--- src/rtl/sec_display_pkg.sv ---
// Shared types and segment glyphs for the seconds display.
// Glyphs are active-high, segments a..g on bits 0..6.
package sec_display_pkg;

  typedef enum logic {
    IDLE  = 1'b0,
    SHIFT = 1'b1
  } conv_state_e;

  typedef enum logic [1:0] {
    DIG_ONES = 2'd0,
    DIG_TENS = 2'd1,
    DIG_HUND = 2'd2
  } dig_idx_e;

  localparam logic [6:0] SEG_0     = 7'h3F;
  localparam logic [6:0] SEG_1     = 7'h06;
  localparam logic [6:0] SEG_2     = 7'h5B;
  localparam logic [6:0] SEG_3     = 7'h4F;
  localparam logic [6:0] SEG_4     = 7'h66;
  localparam logic [6:0] SEG_5     = 7'h6D;
  localparam logic [6:0] SEG_6     = 7'h7D;
  localparam logic [6:0] SEG_7     = 7'h07;
  localparam logic [6:0] SEG_8     = 7'h7F;
  localparam logic [6:0] SEG_9     = 7'h6F;
  localparam logic [6:0] SEG_BLANK = 7'h00;

  function automatic logic [6:0] glyph(input logic [3:0] nib);
    logic [6:0] g;
    case (nib)
      4'd0:    g = SEG_0;
      4'd1:    g = SEG_1;
      4'd2:    g = SEG_2;
      4'd3:    g = SEG_3;
      4'd4:    g = SEG_4;
      4'd5:    g = SEG_5;
      4'd6:    g = SEG_6;
      4'd7:    g = SEG_7;
      4'd8:    g = SEG_8;
      4'd9:    g = SEG_9;
      default: g = SEG_BLANK;
    endcase
    return g;
  endfunction

  function automatic logic [3:0] dabble_adj(input logic [3:0] nib);
    return (nib >= 4'd5) ? nib + 4'd3 : nib;
  endfunction

endpackage

--- src/rtl/bin2bcd8.sv ---
// 8-bit binary to 3-digit BCD, serial double-dabble; bcd updates 8 clocks after start.
// No backpressure: start is only honoured in IDLE, busy is high while shifting.
module bin2bcd8
  import sec_display_pkg::*;
(
  input  logic        clk_6m,
  input  logic        xrst,
  input  logic        start,
  input  logic [7:0]  bin,
  output logic [11:0] bcd,
  output logic        busy
);

  conv_state_e state_q, state_d;
  logic [7:0]  shreg_q, shreg_d;
  logic [11:0] acc_q, acc_d;
  logic [11:0] bcd_q, bcd_d;
  logic [2:0]  cnt_q, cnt_d;
  logic [11:0] acc_adj;
  logic [19:0] shifted;

  always_comb begin
    state_d = state_q;
    shreg_d = shreg_q;
    acc_d   = acc_q;
    bcd_d   = bcd_q;
    cnt_d   = cnt_q;
    acc_adj = {dabble_adj(acc_q[11:8]), dabble_adj(acc_q[7:4]), dabble_adj(acc_q[3:0])};
    shifted = {acc_adj, shreg_q} << 1;
    case (state_q)
      IDLE: begin
        if (start) begin
          shreg_d = bin;
          acc_d   = '0;
          cnt_d   = '0;
          state_d = SHIFT;
        end
      end
      SHIFT: begin
        acc_d   = shifted[19:8];
        shreg_d = shifted[7:0];
        cnt_d   = cnt_q + 3'd1;
        // Last shift lands straight in the output register.
        if (cnt_q == 3'd7) begin
          bcd_d   = shifted[19:8];
          state_d = IDLE;
        end
      end
      default: state_d = IDLE;
    endcase
  end

  always_ff @(posedge clk_6m or negedge xrst) begin
    if (!xrst) begin
      state_q <= IDLE;
      shreg_q <= '0;
      acc_q   <= '0;
      bcd_q   <= '0;
      cnt_q   <= '0;
    end else begin
      state_q <= state_d;
      shreg_q <= shreg_d;
      acc_q   <= acc_d;
      bcd_q   <= bcd_d;
      cnt_q   <= cnt_d;
    end
  end

  assign bcd  = bcd_q;
  assign busy = (state_q == SHIFT);

endmodule

--- src/rtl/sec_display.sv ---
// Seconds value to multiplexed 3-digit 7-segment display; bcd 9 clocks after a change.
// No backpressure: sec_in changes during a conversion are picked up once it finishes.
module sec_display
  import sec_display_pkg::*;
#(
  parameter int SCAN_DIV   = 6000,
  parameter bit ACTIVE_LOW = 1'b1,
  parameter bit BLANK_LZ   = 1'b1
) (
  input  logic        clk_6m,
  input  logic        xrst,
  input  logic [7:0]  sec_in,
  output logic [6:0]  seg,
  output logic [2:0]  dig,
  output logic [11:0] bcd,
  output logic        busy
);

  localparam logic [15:0] PRESC_MAX = 16'(SCAN_DIV - 1);
  localparam logic [6:0]  SEG_OFF   = ACTIVE_LOW ? 7'h7F : 7'h00;
  localparam logic [2:0]  DIG_OFF   = ACTIVE_LOW ? 3'b111 : 3'b000;

  logic [7:0]  last_val_q, last_val_d;
  logic [15:0] presc_q, presc_d;
  dig_idx_e    idx_q, idx_d;
  logic [6:0]  seg_q, seg_d;
  logic [2:0]  dig_q, dig_d;
  logic        start;
  logic [3:0]  nib;
  logic        blank;
  logic [2:0]  dig_hot;
  logic [6:0]  seg_hi;

  bin2bcd8 u_conv (
    .clk_6m (clk_6m),
    .xrst   (xrst),
    .start  (start),
    .bin    (sec_in),
    .bcd    (bcd),
    .busy   (busy)
  );

  always_comb begin
    start      = !busy && (sec_in != last_val_q);
    last_val_d = start ? sec_in : last_val_q;
    presc_d    = presc_q + 16'd1;
    idx_d      = idx_q;
    seg_d      = seg_q;
    dig_d      = dig_q;
    nib        = '0;
    blank      = 1'b0;
    dig_hot    = '0;
    seg_hi     = SEG_BLANK;
    // Index, segments and enables all move on the same edge to avoid ghosting.
    if (presc_q == PRESC_MAX) begin
      presc_d = '0;
      case (idx_q)
        DIG_HUND: idx_d = DIG_ONES;
        DIG_ONES: idx_d = DIG_TENS;
        default:  idx_d = DIG_HUND;
      endcase
      case (idx_d)
        DIG_ONES: begin
          nib     = bcd[3:0];
          dig_hot = 3'b001;
        end
        DIG_TENS: begin
          nib     = bcd[7:4];
          blank   = BLANK_LZ && (bcd[11:8] == 4'd0) && (bcd[7:4] == 4'd0);
          dig_hot = 3'b010;
        end
        default: begin
          nib     = bcd[11:8];
          blank   = BLANK_LZ && (bcd[11:8] == 4'd0);
          dig_hot = 3'b100;
        end
      endcase
      seg_hi = blank ? SEG_BLANK : glyph(nib);
      seg_d  = ACTIVE_LOW ? ~seg_hi : seg_hi;
      dig_d  = ACTIVE_LOW ? ~dig_hot : dig_hot;
    end
  end

  always_ff @(posedge clk_6m or negedge xrst) begin
    if (!xrst) begin
      last_val_q <= '0;
      presc_q    <= '0;
      idx_q      <= DIG_HUND;
      seg_q      <= SEG_OFF;
      dig_q      <= DIG_OFF;
    end else begin
      last_val_q <= last_val_d;
      presc_q    <= presc_d;
      idx_q      <= idx_d;
      seg_q      <= seg_d;
      dig_q      <= dig_d;
    end
  end

  assign seg = seg_q;
  assign dig = dig_q;

endmodule
--- config.mk ---
export PLATFORM = asap7
export DESIGN_NAME = sec_display
export DESIGN_NICKNAME = d
export VERILOG_FILES = /design/src/rtl/sec_display_pkg.sv /design/src/rtl/bin2bcd8.sv /design/src/rtl/sec_display.sv
export SDC_FILE = /design/constraint.sdc
export NUM_CORES = 1
export LEC_CHECK = 0
export BUFFER_PORTS_ARGS = -buffer_cell BUFx2_ASAP7_75t_R
export CAP_MARGIN = 20
export CORE_MARGIN = 1
export CORE_UTILIZATION = 25
export CORNER = BC
export CTS_CLUSTER_SIZE = 30
export DETAILED_ROUTE_END_ITERATION = 7
export SLEW_MARGIN = 5
export SYNTH_ARGS = -nofsm -noshare
export SYNTH_HDL_FRONTEND = slang
export SYNTH_SLANG_ARGS = --single-unit
--- constraint.sdc ---
# times in ps, capacitances in fF
create_clock -name clk_6m -period 409 [get_ports clk_6m]
set_input_delay 81.8 -clock clk_6m [delete_from_list [all_inputs] [get_ports clk_6m]]
set_output_delay 81.8 -clock clk_6m [all_outputs]
set_load 0.5 [all_outputs]
--- asap7_excerpts/config.mk ---
# Some lines of asap7/config.mk
# The design's config.mk overrides what is set with ?=.
export DONT_USE_CELLS          = *x1p*_ASAP7* *xp*_ASAP7*
export DONT_USE_CELLS          += SDF* ICG*
export IO_PLACER_H             ?= M4
export IO_PLACER_V             ?= M5
export MIN_ROUTING_LAYER       ?= M2
export MIN_CLK_ROUTING_LAYER   ?= M4
export MAX_ROUTING_LAYER       ?= M7
--- asap7_excerpts/tech.lef ---
# Some lines of asap7/lef/asap7_tech_1x_201209.lef
LAYER M1
  TYPE ROUTING ;
  DIRECTION VERTICAL ;
  PITCH 0.036 ;
  WIDTH 0.018 ;
END M1
LAYER M2
  TYPE ROUTING ;
  DIRECTION HORIZONTAL ;
  WIDTH 0.018 ;
  PITCH 0.045 0.036 ;
END M2
LAYER M3
  TYPE ROUTING ;
  DIRECTION VERTICAL ;
  PITCH 0.036 ;
  WIDTH 0.018 ;
END M3
LAYER M4
  TYPE ROUTING ;
  DIRECTION HORIZONTAL ;
  PITCH 0.048 ;
  WIDTH 0.024 ;
END M4
LAYER M5
  TYPE ROUTING ;
  DIRECTION VERTICAL ;
  PITCH 0.048 ;
  WIDTH 0.024 ;
END M5
LAYER M6
  TYPE ROUTING ;
  DIRECTION HORIZONTAL ;
  PITCH 0.064 ;
  WIDTH 0.032 ;
END M6
LAYER M7
  TYPE ROUTING ;
  DIRECTION VERTICAL ;
  PITCH 0.064 ;
  WIDTH 0.032 ;
  TYPE ROUTING ;
  DIRECTION VERTICAL ;
END M7
# Some lines of asap7/lef/asap7sc7p5t_28_R_1x_220121a.lef
SITE asap7sc7p5t
  CLASS CORE ;
  SIZE 0.054 BY 0.270 ;
END asap7sc7p5t
--- asap7_excerpts/setRC.tcl ---
# Some lines of asap7/setRC.tcl
# Resistance in kohm and capacitance in fF, per um of wire. Final timing uses extracted values instead.
set_layer_rc -layer M2 -resistance 4.62311E-02 -capacitance 1.84542E-01
set_layer_rc -layer M3 -resistance 3.63251E-02 -capacitance 1.53955E-01
set_layer_rc -layer M4 -resistance 2.03083E-02 -capacitance 1.89434E-01
set_layer_rc -layer M5 -resistance 1.93005E-02 -capacitance 1.71593E-01
set_layer_rc -layer M6 -resistance 1.18619E-02 -capacitance 1.76146E-01
set_layer_rc -layer M7 -resistance 1.25311E-02 -capacitance 1.47030E-01
set_wire_rc -signal -resistance 3.23151E-02 -capacitance 1.73323E-01
set_wire_rc -clock -resistance 5.13971E-02 -capacitance 1.44549E-01
--- asap7_excerpts/cells.lib ---
/* An excerpt, not the whole library; the values are those that the flow read. It holds, for a
   selection of cell families, the type with the most total area after synthesis (run 1). Some cells
   of the worst setup path after layout (run 1) are included. Some of that path's arcs have their
   delay table, with only the index points near the path's slews and loads. The other tables are
   samples, cut to their first index points. Units and nominal conditions, the same in each file,
   are given once. Everything else is left out. */
/* asap7/lib/NLDM/asap7sc7p5t_AO_RVT_FF_nldm_211120.lib.gz */
library (asap7sc7p5t_AO_RVT_FF_nldm_211120) {
  delay_model : table_lookup;
  capacitive_load_unit (1,ff);
  leakage_power_unit : "1pW";
  time_unit : "1ps";
  voltage_unit : "1V";
  nom_temperature : 0;
  nom_voltage : 0.77;
  operating_conditions (PVT_0P77V_0C) {
    process : 1;
    temperature : 0;
    voltage : 0.77;
  }
  cell (AO21x1_ASAP7_75t_R) {
    area : 0.08748;
    leakage_power () {
      value : 82.0151;
    }
    pin (Y) {
      direction : output;
      function : "(A1 * A2) + (B)";
    }
    pin (A1) {
      direction : input;
      capacitance : 0.620008;
    }
    pin (A2) {
      direction : input;
      capacitance : 0.634173;
    }
    pin (B) {
      direction : input;
      capacitance : 0.634463;
    }
  }
}
/* asap7/lib/NLDM/asap7sc7p5t_INVBUF_RVT_FF_nldm_220122.lib.gz */
library (asap7sc7p5t_INVBUF_RVT_FF_nldm_211120) {
  lu_table_template (delay_template_7x7_x1) {
    variable_1 : input_net_transition;
    variable_2 : total_output_net_capacitance;
  }
  cell (BUFx2_ASAP7_75t_R) {
    area : 0.0729;
    pin (Y) {
      direction : output;
      function : "A";
      timing () {
        related_pin : "A";
        timing_sense : positive_unate;
        timing_type : combinational;
        cell_fall (delay_template_7x7_x1) {
          index_1 ("40, 80, 160, 320");
          index_2 ("1.44, 2.88");
          values ( \
            "22.9131, 25.2633", \
            "29.5341, 32.0679", \
            "38.7051, 41.5085", \
            "51.8613, 55.0698" \
          );
        }
      }
    }
    pin (A) {
      direction : input;
      capacitance : 0.577042;
    }
  }
  cell (BUFx3_ASAP7_75t_R) {
    area : 0.08748;
    pin (Y) {
      direction : output;
      function : "A";
      timing () {
        related_pin : "A";
        timing_sense : positive_unate;
        timing_type : combinational;
        cell_rise (delay_template_7x7_x1) {
          index_1 ("10, 20");
          index_2 ("23.04, 46.08");
          values ( \
            "33.2555, 53.6453", \
            "35.9459, 56.3511" \
          );
        }
      }
    }
    pin (A) {
      direction : input;
      capacitance : 0.693513;
    }
  }
  cell (INVx1_ASAP7_75t_R) {
    area : 0.04374;
    pin (Y) {
      direction : output;
      function : "!A";
      timing () {
        related_pin : "A";
        timing_sense : negative_unate;
        timing_type : combinational;
        cell_fall (delay_template_7x7_x1) {
          index_1 ("20, 40, 80, 160");
          index_2 ("11.52, 23.04");
          values ( \
            "34.4354, 61.0358", \
            "40.9069, 67.4718", \
            "53.035, 80.1167", \
            "69.4384, 104.651" \
          );
        }
      }
    }
    pin (A) {
      direction : input;
      capacitance : 0.683716;
    }
  }
}
/* asap7/lib/NLDM/asap7sc7p5t_OA_RVT_FF_nldm_211120.lib.gz */
library (asap7sc7p5t_OA_RVT_FF_nldm_211120) {
  cell (OA21x2_ASAP7_75t_R) {
    area : 0.10206;
    leakage_power () {
      value : 118.393;
    }
    pin (Y) {
      direction : output;
      function : "(A1 * B) + (A2 * B)";
    }
    pin (A1) {
      direction : input;
      capacitance : 0.618357;
    }
    pin (A2) {
      direction : input;
      capacitance : 0.64849;
    }
    pin (B) {
      direction : input;
      capacitance : 0.636321;
    }
  }
}
/* asap7/lib/NLDM/asap7sc7p5t_SIMPLE_RVT_FF_nldm_211120.lib.gz */
library (asap7sc7p5t_SIMPLE_RVT_FF_nldm_250407) {
  cell (NAND2x1_ASAP7_75t_R) {
    area : 0.08748;
    cell_leakage_power : 73.0228;
    leakage_power () {
      value : 73.0228;
    }
    pin (Y) {
      direction : output;
      function : "(!A) + (!B)";
    }
    pin (A) {
      direction : input;
      capacitance : 1.07898;
    }
    pin (B) {
      direction : input;
      capacitance : 1.08055;
    }
  }
}
/* asap7/lib/NLDM/asap7sc7p5t_SEQ_RVT_FF_nldm_220123.lib */
library (asap7sc7p5t_SEQ_RVT_FF_nldm_220123) {
  lu_table_template (delay_template_7x7) {
    variable_1 : input_net_transition;
    variable_2 : total_output_net_capacitance;
  }
  power_lut_template (passive_power_template_7x1) {
    variable_1 : input_transition_time;
  }
  cell (DFFASRHQNx1_ASAP7_75t_R) {
    area : 0.37908;
    leakage_power () {
      value : 190.671;
    }
    pin (QN) {
      direction : output;
      function : "IQN";
      timing () {
        related_pin : "CLK";
        timing_sense : non_unate;
        timing_type : rising_edge;
        cell_rise (delay_template_7x7) {
          index_1 ("5, 10, 20, 40");
          index_2 ("0.72, 1.44");
          values ( \
            "36.9439, 40.4758", \
            "38.459, 42.001", \
            "41.1668, 44.7092", \
            "45.1073, 48.6359" \
          );
        }
      }
    }
    pin (CLK) {
      direction : input;
      capacitance : 0.503152;
      internal_power () {
        when : "(!D * !RESETN * !SETN * !QN)";
        rise_power (passive_power_template_7x1) {
          index_1 ("5, 10, 20");
          values ( \
            "0.3345, 0.32966, 0.324972" \
          );
        }
      }
    }
    pin (D) {
      direction : input;
      capacitance : 0.623429;
    }
    pin (RESETN) {
      direction : input;
      capacitance : 0.802909;
    }
    pin (SETN) {
      direction : input;
      capacitance : 1.16446;
    }
    ff (IQN,IQNN) {
      clear : "!SETN";
      clocked_on : "CLK";
      next_state : "!D";
      preset : "!RESETN";
    }
  }
}
After elaboration in Yosys (flattened, before gate mapping)
Memory sizes are Yosys's and may differ from the RTL's.
Cells that the tools add are included.
W data, S select, Z words.

storage, ports and cells
  ROM bits = 112
  memories kept = 1
  flip-flop bits (word level) = 72
  bits of input ports = 10
  logic and storage cells = 59

memory list
  memory            words  bits a word  rd ports  clocked after Yosys merged registers in  write ports  line                   text
  (name not given)  16     7            1         0                                        0            sec_display_pkg.sv:30  case (nib)

operators by class
  order comparisons = 3
  multiplexer cells = 23
  eq/ne operators = 6
  add/sub/neg operators = 5
  bitwise operators = 3
  reduce and logical (&&, ||, !) cells = 8

operators by type and width
  cell                     number
  $pmux W12 S2             1
  $add A16 B1 Y16 const B  1
  $eq A16 B13 Y1 const B   1
  $mux W16                 1
  $pmux W8 S2              1
  $mux W7                  2
  $ge A4 B3 Y1 const B     3
  $mux W12                 1
  $mux W4                  3
  $pmux W3 S2              2
  $mux W3                  3
  $add A4 B2 Y4 const B    2
  $logic_not A4 Y1         2
  $mux W8                  1
  $ne A8 B8 Y1             1
  $pmux W4 S2              1
  $not A7 Y7               1
  $logic_not A2 Y1         2
  $pmux W1 S2              2
  $pmux W2 S2              1
  $add A3 B1 Y3 const B    1
  $add A3 B2 Y3 const B    1
  $eq A3 B3 Y1 const B     1
  $mux W1                  3
  9 further kinds          10

Depth between registers and ports, before layout
Gate-level depths: netlist (run 1).
An unclocked memory read counts as a cell.

  word-level depth = 10
  gate-level depth with buffers = 8
  gate-level depth less buffers = 6

By module
From an unflattened synthesis (run 1), not the netlist that was laid out.

second synthesis, totals
  cell total of the unflattened synthesis = 379
  area, all modules = 56.498 µm²

modules (own cells, without submodules)
  module       times used  cells each  seq. area each (µm²)  area each (µm²)
  sec_display  1           199         13.647                29.466
  bin2bcd8     1           180         13.647                27.031

Worst setup path after synthesis (run 1)
OpenSTA, ideal clock, no wires.

  path kind = input-to-reg
  start = input port sec_in[5]
  end = register u_conv.acc_q[0]
  setup time = 15.6 ps
  arrival time = 253.4 ps
  data required time = 393.4 ps
  path buffers = 3
  stages on the path = 8
  slack = 140.0 ps
  cell sequence = XNOR2x2 OR4x1 OR5x1 BUFx3 OR2x2 BUFx2 BUFx3 OAI22x1

on the way
  cells in the longest elaborated chain, start to end = 3

ends and longest elaborated chain
  element                        line               text
  from (decl)                    sec_display.sv:12  input logic [7:0] sec_in,
  $ne A8 B8 Y1                   sec_display.sv:44  start = !busy && (sec_in != last_val_q);
  $logic_and A1 B1 Y1            sec_display.sv:44
  $ne A2 B2 Y1 (no source line)  n/a
  to (signal assigned)           bin2bcd8.sv:57     acc_q <= '0;
  to (signal assigned)           bin2bcd8.sv:63     acc_q <= acc_d;
  to (decl)                      bin2bcd8.sv:16     logic [11:0] acc_q, acc_d;

No other way between the ends.
A chain may end at the register's enable or synchronous reset.

Worst setup path after layout (run 1)
  start = register u_conv.state_q (netlist: u_conv.busy)
  end = output port busy

RTL lines
  element                 line               text
  from (decl)             bin2bcd8.sv:14     conv_state_e state_q, state_d;
  from (signal assigned)  bin2bcd8.sv:61     state_q <= state_d;
  to (decl)               sec_display.sv:16  output logic busy

No word-level cell between the ends.

Use of the excerpt's cells after synthesis (run 1)
cells by type
  cell              number  area of all instances (µm²)
  DFFASRHQNx1       72      27.294
  NAND2x1           42      3.674
  OA21x2            22      2.245
  AO21x1            24      2.100
  INVx1             40      1.750
  BUFx2             15      1.094
  BUFx3             2       0.175
  other types (22)  153     17.190
  all cells         370     55.521

Cell delays on the worst setup path of the routed design (run 1)
With extracted wires. A load is pins plus wire; the timer also models wire resistance, so a delay can differ from the table's value at that load.

start of the path
  path kind = reg-to-output
  launch clock arrival = 46.0 ps

arc by arc
  cell         pins       edges         input wire delay (ps)  input slew (ps)  fanout  load capacitance (fF)  arc delay (ps)
  DFFASRHQNx1  CLK -> QN  rise -> rise  0.0                    16.0             1       0.74                   40.2
  BUFx3        A -> Y     rise -> rise  0.1                    13.2             23      24.33                  32.5
  INVx1        A -> Y     rise -> fall  2.4                    56.5             13      14.47                  51.6
  BUFx2        A -> Y     fall -> fall  2.5                    83.4             1       0.74                   28.7

at the end point
  arrival time = 203.9 ps
  data required time = 327.2 ps
  slack = 123.3 ps

==> impl_metrics.tcl, run 1 <==
set metrics [dict create \
    io_pins 33 \
    skew_ps 3.169 \
    cts_setup_buffers 0 \
    grt_setup_unrepaired "false" \
    drcViolationCount 0 \
    yosys_warnings 1 \
    numClockSinks 72 \
    finalSetupTns_ps 0 \
    grtUsageTotal_pct 4.339 \
    worst_slew_pin_slew_ps 177.0 \
    wirelength_um 962 \
    dieArea_sq_um 285.7 \
    gp_congestion 0.5256 \
    min_period_over_period_pct 69.86 \
    clk_pin_slew_ps 16 \
    cpMaxStageDelayCell "INVx1" \
    grt_remaining_overflow 0 \
    crit_required_ps 327 \
    status "finished, final reports clean" \
    cp_data_arrival_time_ps 204 \
    drt_iter0_drc 115 \
    area_delta_synth_final_pct 16.88 \
    grt_pass1_vias 3314 \
    dr.pass1.iters 4 \
    finalInstanceArea_sq_um 64.90 \
    routedWlPerCell_um 1.653 \
    busiest_layer "M2" \
    cp_max_fo 23 \
    viasPerCell 6.110 \
    mostFrequentLayoutCells "72 x DFFASRHQNx1, 72 x TIEHIx1, 42 x NAND2x1, 40 x INVx1, 32 x BUFx2" \
    p_leak_nw 30.99 \
    cts_root_buffer "BUFx4" \
    via_count 3556 \
    pre_cts_ws_ps 127.4 \
    cp_top_family "buffers and inverters" \
    start_util_pct 25.64 \
    insertedDiodeCount 0 \
    use_m3_pct 8.457 \
    h-tree-depth 3 \
    crit_chain "BUFx3 -> INVx1 -> BUFx2" \
    die_w_um 16.90 \
    rows 54 \
    die_y_um 16.90 \
    seq_area_frac_synth_pct 49.16 \
    ir_worst_vdd_uv 3539 \
    cap_violations 0 \
    final_nets 482 \
    endpoint_kind "output port" \
    timing.slew.headroom_pct 44.69 \
    placed_cell_area_sq_um 63.28 \
    io_buffers 32 \
    drive_gt1_share_pct 30.80 \
    p_per_area_nw_per_um2 17000 \
    ant_nets 0 \
    numCtsBuffers 9 \
    cts_buffer_depth 2 \
    grt_start_max_net_pins 44 \
    fmax_mhz 3500 \
    hold_viol_final 0 \
    min_period_ps 285.7 \
    avgSynthCellArea_sq_um 0.1501 \
    slew_violations 0 \
    async_flop_share_pct 100.0 \
    cpPeakStageDelay_ps 52 \
    ctsHoldBuffers 0 \
    ctsResizeCount 0 \
    ys.flop_type "DFFASRHQNx1" \
    synth_cells 370 \
    synth-seq-cells 72 \
    critPathKind "reg -> out" \
    synth_area_sq_um 55.52 \
    core_sq_um 216.5 \
    critPathLaunchType "register" \
    grt_pass1_wl_um 1607 \
    cts_tree "built" \
    clk_latency_ps 47 \
    use_m2_pct 9.702 \
    p_total_mw 1.103 \
    crit_buf_inv 3 \
    dp_hpwl_um 703.8 \
    ys_types 29 \
    hp-class "reg -> reg" \
    setup_ws_ps 123.3 \
    globalRoutem4Util_pct 1.849 \
    setup_viol 0 \
]
[worst reg2reg max path, delay by kind of cell (launching register included)]
kind	cells	stage delay [ps]
DFF	1	55
and+or+nand+nor	5	175
xor gates and xnor gates	1	25
[registers in the layout, summed over array words and instances (netlist names)]
name / cells
dig: 3
idx_q: 2
last_val_q: 8
presc_q: 16
seg: 7
u_conv.acc_q: 12
u_conv.bcd: 12
u_conv.busy: 1
u_conv.cnt_q: 3
u_conv.shreg_q: 8
[per-stage QoR]
stage / util (%) / hold WS (ps) / std cells
after floorplan: - / 36.58 / 441
after CTS: 29.97 / 38.32 / 582
after detailed placement: 29.23 / 38.13 / 569
after global routing: 29.97 / 39.12 / 582
after global placement: 29.23 / 37.35 / 569
final: 29.97 / 38.01 / 582
[Yosys cell counts, drive strengths merged, types with 9 or more instances]
library cell | count | area, sq um
BUF | 17 | 1.268
AOI21 | 17 | 1.983
NAND2 | 43 | 3.820
XNOR2 | 12 | 1.925
NOR2 | 11 | 0.9623
OA211 | 14 | 1.633
INV | 40 | 1.750
OAI22 | 9 | 1.312
AND2 | 22 | 1.925
AO21 | 24 | 2.100
XOR2 | 10 | 1.604
OR3 | 15 | 1.473
AND3 | 9 | 0.7873
OA21 | 22 | 2.245
DFFASRHQN | 72 | 27.29
[area by class of cell]
cell class	count	area, sq um
well taps	108	3.149
tie cells	72	3.149
multi-input cells	240	25.17
inverters	40	1.750
fillers	956	151.6
flip-flops and latches	72	27.29
clock buffers	13	1.618
repair buffers	37	2.770
[power by group]
part | switching (mW) | internal, mW | total [mW] | leakage, nW
Clock | 0.0855 | 0.0961 | 0.182 | 1.29
Combinational | 0.226 | 0.274 | 0.500 | 21.7
Sequential | 0.0879 | 0.333 | 0.421 | 8.01
[per-layer routing]
metal | share of wire, % | wire [um]
M6 | 0 | 0
M4 | 7.7 | 74
M2 | 41 | 390
M3 | 50 | 479
M7 | 0 | 0
M5 | 1.9 | 18
[final timing paths]
kind | slack, ps | startpoint | depth (start not counted) | end
worst max-delay path | 123 | u_conv.busy | 3 | busy
worst min-delay path | 38 | u_conv.shreg_q[5] | 1 | u_conv.shreg_q[6]
worst max register to register | 141 | presc_q[0] | 6 | presc_q[15]
worst min register to register | 38 | u_conv.shreg_q[5] | 1 | u_conv.shreg_q[6]
max in group asynchronous | 268 | xrst | 1 | seg[5]
min in group asynchronous | 60 | xrst | 1 | last_val_q[7]
[kinds of logic (layout without fill, tap and decap cells)]
logic type / after synthesis / count (layout) / synth area share (%)
buffers and inverters: 57 / 90 / 5.436
and+or+nand+nor: 122 / 122 / 20.14
DFF: 72 / 72 / 49.16
xor gates and xnor gates: 22 / 22 / 6.355
adders and majority gates: 1 / 1 / 0.2363
AOI/OAI and AO/OA: 95 / 95 / 18.59
other: 1 / 72 / 0.07878
Power figures use the tool's default switching activity.
==> inputs of run 2 (changes only) <==
- ABC_AREA: unset -> 1
- clock period: 409 -> 270 ps (I/O delays scaled with it)
==> run 2 against run 1 <==
Compared with the run above: die area rose by 6.2%; clock power rose by 36%; critical path depth fell by 1; register-to-register slack got worse by 90 ps; first-iteration DRC count fell by 36%; setup slack got worse by 74 ps; sequential share of layout area fell by 2.5 points; total power rose by 54%; synthesized area rose by 7.0%; worst hold slack got worse by 17 ps; global-route usage fell by 0.23 points; wire length rose by 1.2%; critical path type unchanged.
==> impl_metrics.tcl, run 2 <==
set metrics [dict create \
    ctsHoldBuffers 0 \
    die_y_um 17.42 \
    mostFrequentLayoutCells "72 x DFFASRHQNx1, 72 x TIEHIx1, 67 x INVx1, 40 x NAND2x1" \
    ys_types 31 \
    p_sw_mw 0.7132 \
    post-synth-top-count-cell "DFFASRHQNx1" \
    gp_congestion 0.5254 \
    dp_hpwl_um 751.3 \
    m3WireLength_um 513 \
    seq_area_frac_synth_pct 45.94 \
    grtUsageTotal_pct 4.108 \
    finalInstanceArea_sq_um 68.99 \
    cp_data_arrival_time_ps 166 \
    largest_reg_flops 16 \
    ir_worst_vdd_uv 5456 \
    crit_required_ps 216 \
    ant_nets 0 \
    rows 56 \
    cp.depth 2 \
    yosysTopAreaCellShare_pct 45.94 \
    timing.hold.ws_ps 21.15 \
    async_flop_share_pct 100.0 \
    via_count 3581 \
    setup_viol 0 \
    yosys_warnings 1 \
    area_delta_synth_final_pct 16.12 \
    h-tree-depth 3 \
    yosysTopAreaCell "DFFASRHQNx1" \
    min_from "sec_in[2]" \
    critPathKind "reg -> out" \
    cap_violations 0 \
    crit_chain "INVx2 -> BUFx2" \
    rr_worst_depth 3 \
    crit_buf_inv 2 \
    die_w_um 17.42 \
    clkPwrFrac_pct 14.6 \
    avgSynthCellArea_sq_um 0.1442 \
    slew_violations 0 \
    clk_latency_ps 47 \
    synthTopCellsByCount "72 x DFFASRHQNx1, 67 x INVx1, 40 x NAND2x1" \
    hp-class "in -> reg" \
    viasPerCell 5.622 \
    intPower_mw 0.9813 \
    io_pins 33 \
    io_buffers 32 \
    cts_root_buffer "BUFx4" \
    endpoint_kind "output port" \
    grt_pass1_wl_um 1615 \
    wl_m2_um 378 \
    r2r_end "u_conv.bcd[5]" \
    clk_pin_slew_ps 19 \
    instances_no_fill 637 \
    whs_path_depth 3 \
    placed_cell_area_sq_um 67.53 \
    grt_pass1_vias 3483 \
    routedWlPerCell_um 1.529 \
    finalSetupTns_ps 0 \
    insertedDiodeCount 0 \
    drive_gt1_share_pct 24.38 \
    numClockSinks 72 \
    synth_area_sq_um 59.41 \
    ys.flop_type "DFFASRHQNx1" \
    pwr-share-seq_pct 36.3 \
    hold_viol_final 0 \
    sw_frac_of_total_pct 42.09 \
    cpPeakStageDelay_ps 68 \
    regMostFlops "presc_q" \
    fmax_mhz 4537 \
    numCtsBuffers 9 \
    dieArea_sq_um 303.3 \
    cpMaxStageDelayCell "DFFASRHQNx1" \
    p_leak_nw 32.22 \
    skew_ps 3.811 \
    cts_tree "built" \
    grt_start_max_net_pins 39 \
    dr.pass1.iters 2 \
    synth_cells 412 \
    timing.slew.headroom_pct 54.83 \
    final_nets 530 \
    crit_end "busy" \
    start_util_pct 25.53 \
    cp_top_family "flip-flops" \
    worst_slew_pin_slew_ps 144.6 \
    worstReg2RegStart "u_conv.busy" \
    ctsResizeCount 0 \
    drt_iter0_drc 74 \
    grt_setup_unrepaired "false" \
    min_period_ps 220.4 \
    m4_length_um 68 \
    ff2ff_setup_slack_ps 51 \
    cts_buffer_depth 2 \
    drcViolationCount 0 \
    core_sq_um 232.7 \
    status "finished, final reports clean" \
    cts_setup_buffers 0 \
    cp_max_fo 9 \
    p_comb_share_pct 49.1 \
    p_per_area_nw_per_um2 24560 \
    synth-seq-cells 72 \
    min_period_over_period_pct 81.64 \
    crit_start "u_conv.busy" \
    dp.cells 621 \
    wirelength_um 974 \
    grt_remaining_overflow 0 \
    critPathLaunchType "register" \
    synth_area_leaders "DFFASRHQNx1 46%, NAND2x1 5.9%, OAI21x1 5.1%" \
]
==> run 2: cell count changes in the layout (fill, tap and decap cells not counted), sizes merged, moves of 13 or more <==
cell,change
OAI21,+18
OA211,-13
OR3,-14
NOR2,+31
OA21,-15
INV,+35
==> run 2: kinds of logic after synthesis <==
| logic type | count (synthesis) | share of synthesized area [%] |
|---|---|---|
| buffers and inverters | 81 | 7.043 |
| AOI/OAI and AO/OA | 92 | 16.96 |
| xor gates and xnor gates | 21 | 5.742 |
| and+or+nand+nor | 145 | 24.25 |
| other | 1 | 0.07362 |
| DFF | 72 | 45.94 |
==> run 2: metrics by stage <==
step	setup slack, ps	total power, mW	util [%]
global placement	48.38	1.453	29.02
global route	41.68	1.766	29.65
floorplan	82.68	1.353	-
detailed placement	45.17	1.467	29.02
CTS	46.77	1.714	29.65
finish	49.58	1.695	29.65
==> run 2: layer usage <==
| metal | track usage [%] | part of all wire, % | vias up |
|---|---|---|---|
| M2 | 8.765 | 39 | 2005 |
| M5 | 0.9092 | 1.4 | 0 |
| M3 | 8.625 | 53 | 120 |
| M7 | 0 | 0 | - |
| M1 | - | - | 1433 |
| M4 | 1.680 | 7.0 | 23 |
| M6 | 0 | 0 | 0 |
==> run 2: power groups by stage <==
stage | Combinational (mW) | Sequential (mW) | Clock (mW)
6_report | 0.832 | 0.615 | 0.247
5_1_grt | 0.880 | 0.623 | 0.263
4_1_cts | 0.844 | 0.617 | 0.253
3_5_place_dp | 0.840 | 0.627 | 0
3_3_place_gp | 0.830 | 0.623 | 0
2_1_floorplan | 0.746 | 0.607 | 0
==> run 2: tightest hold or removal path, cell delays in order <==
cell	delay, ps
BUFx2	15
AOI21x1	8
NAND2x1	5
==> run 2: final cells by class <==
class / instances / area (sq um)
clock buffers: 11 / 1.064
clock inverters: 5 / 0.3937
fillers: 1081 / 163.7
inverters: 70 / 3.106
multi-input cells: 258 / 27.89
flip-flops and latches: 72 / 27.29
well taps: 112 / 3.266
tie cells: 72 / 3.149
repair buffers: 37 / 2.829
==> run 2: worst min-delay path by stage <==
stage,slack [ps],to
floorplan,28,dig[0]
global placement,38,u_conv.acc_q[6]
detailed placement,38,u_conv.acc_q[6]
CTS,20,u_conv.shreg_q[2]
global route,18,u_conv.shreg_q[1]
finish,21,u_conv.shreg_q[2]
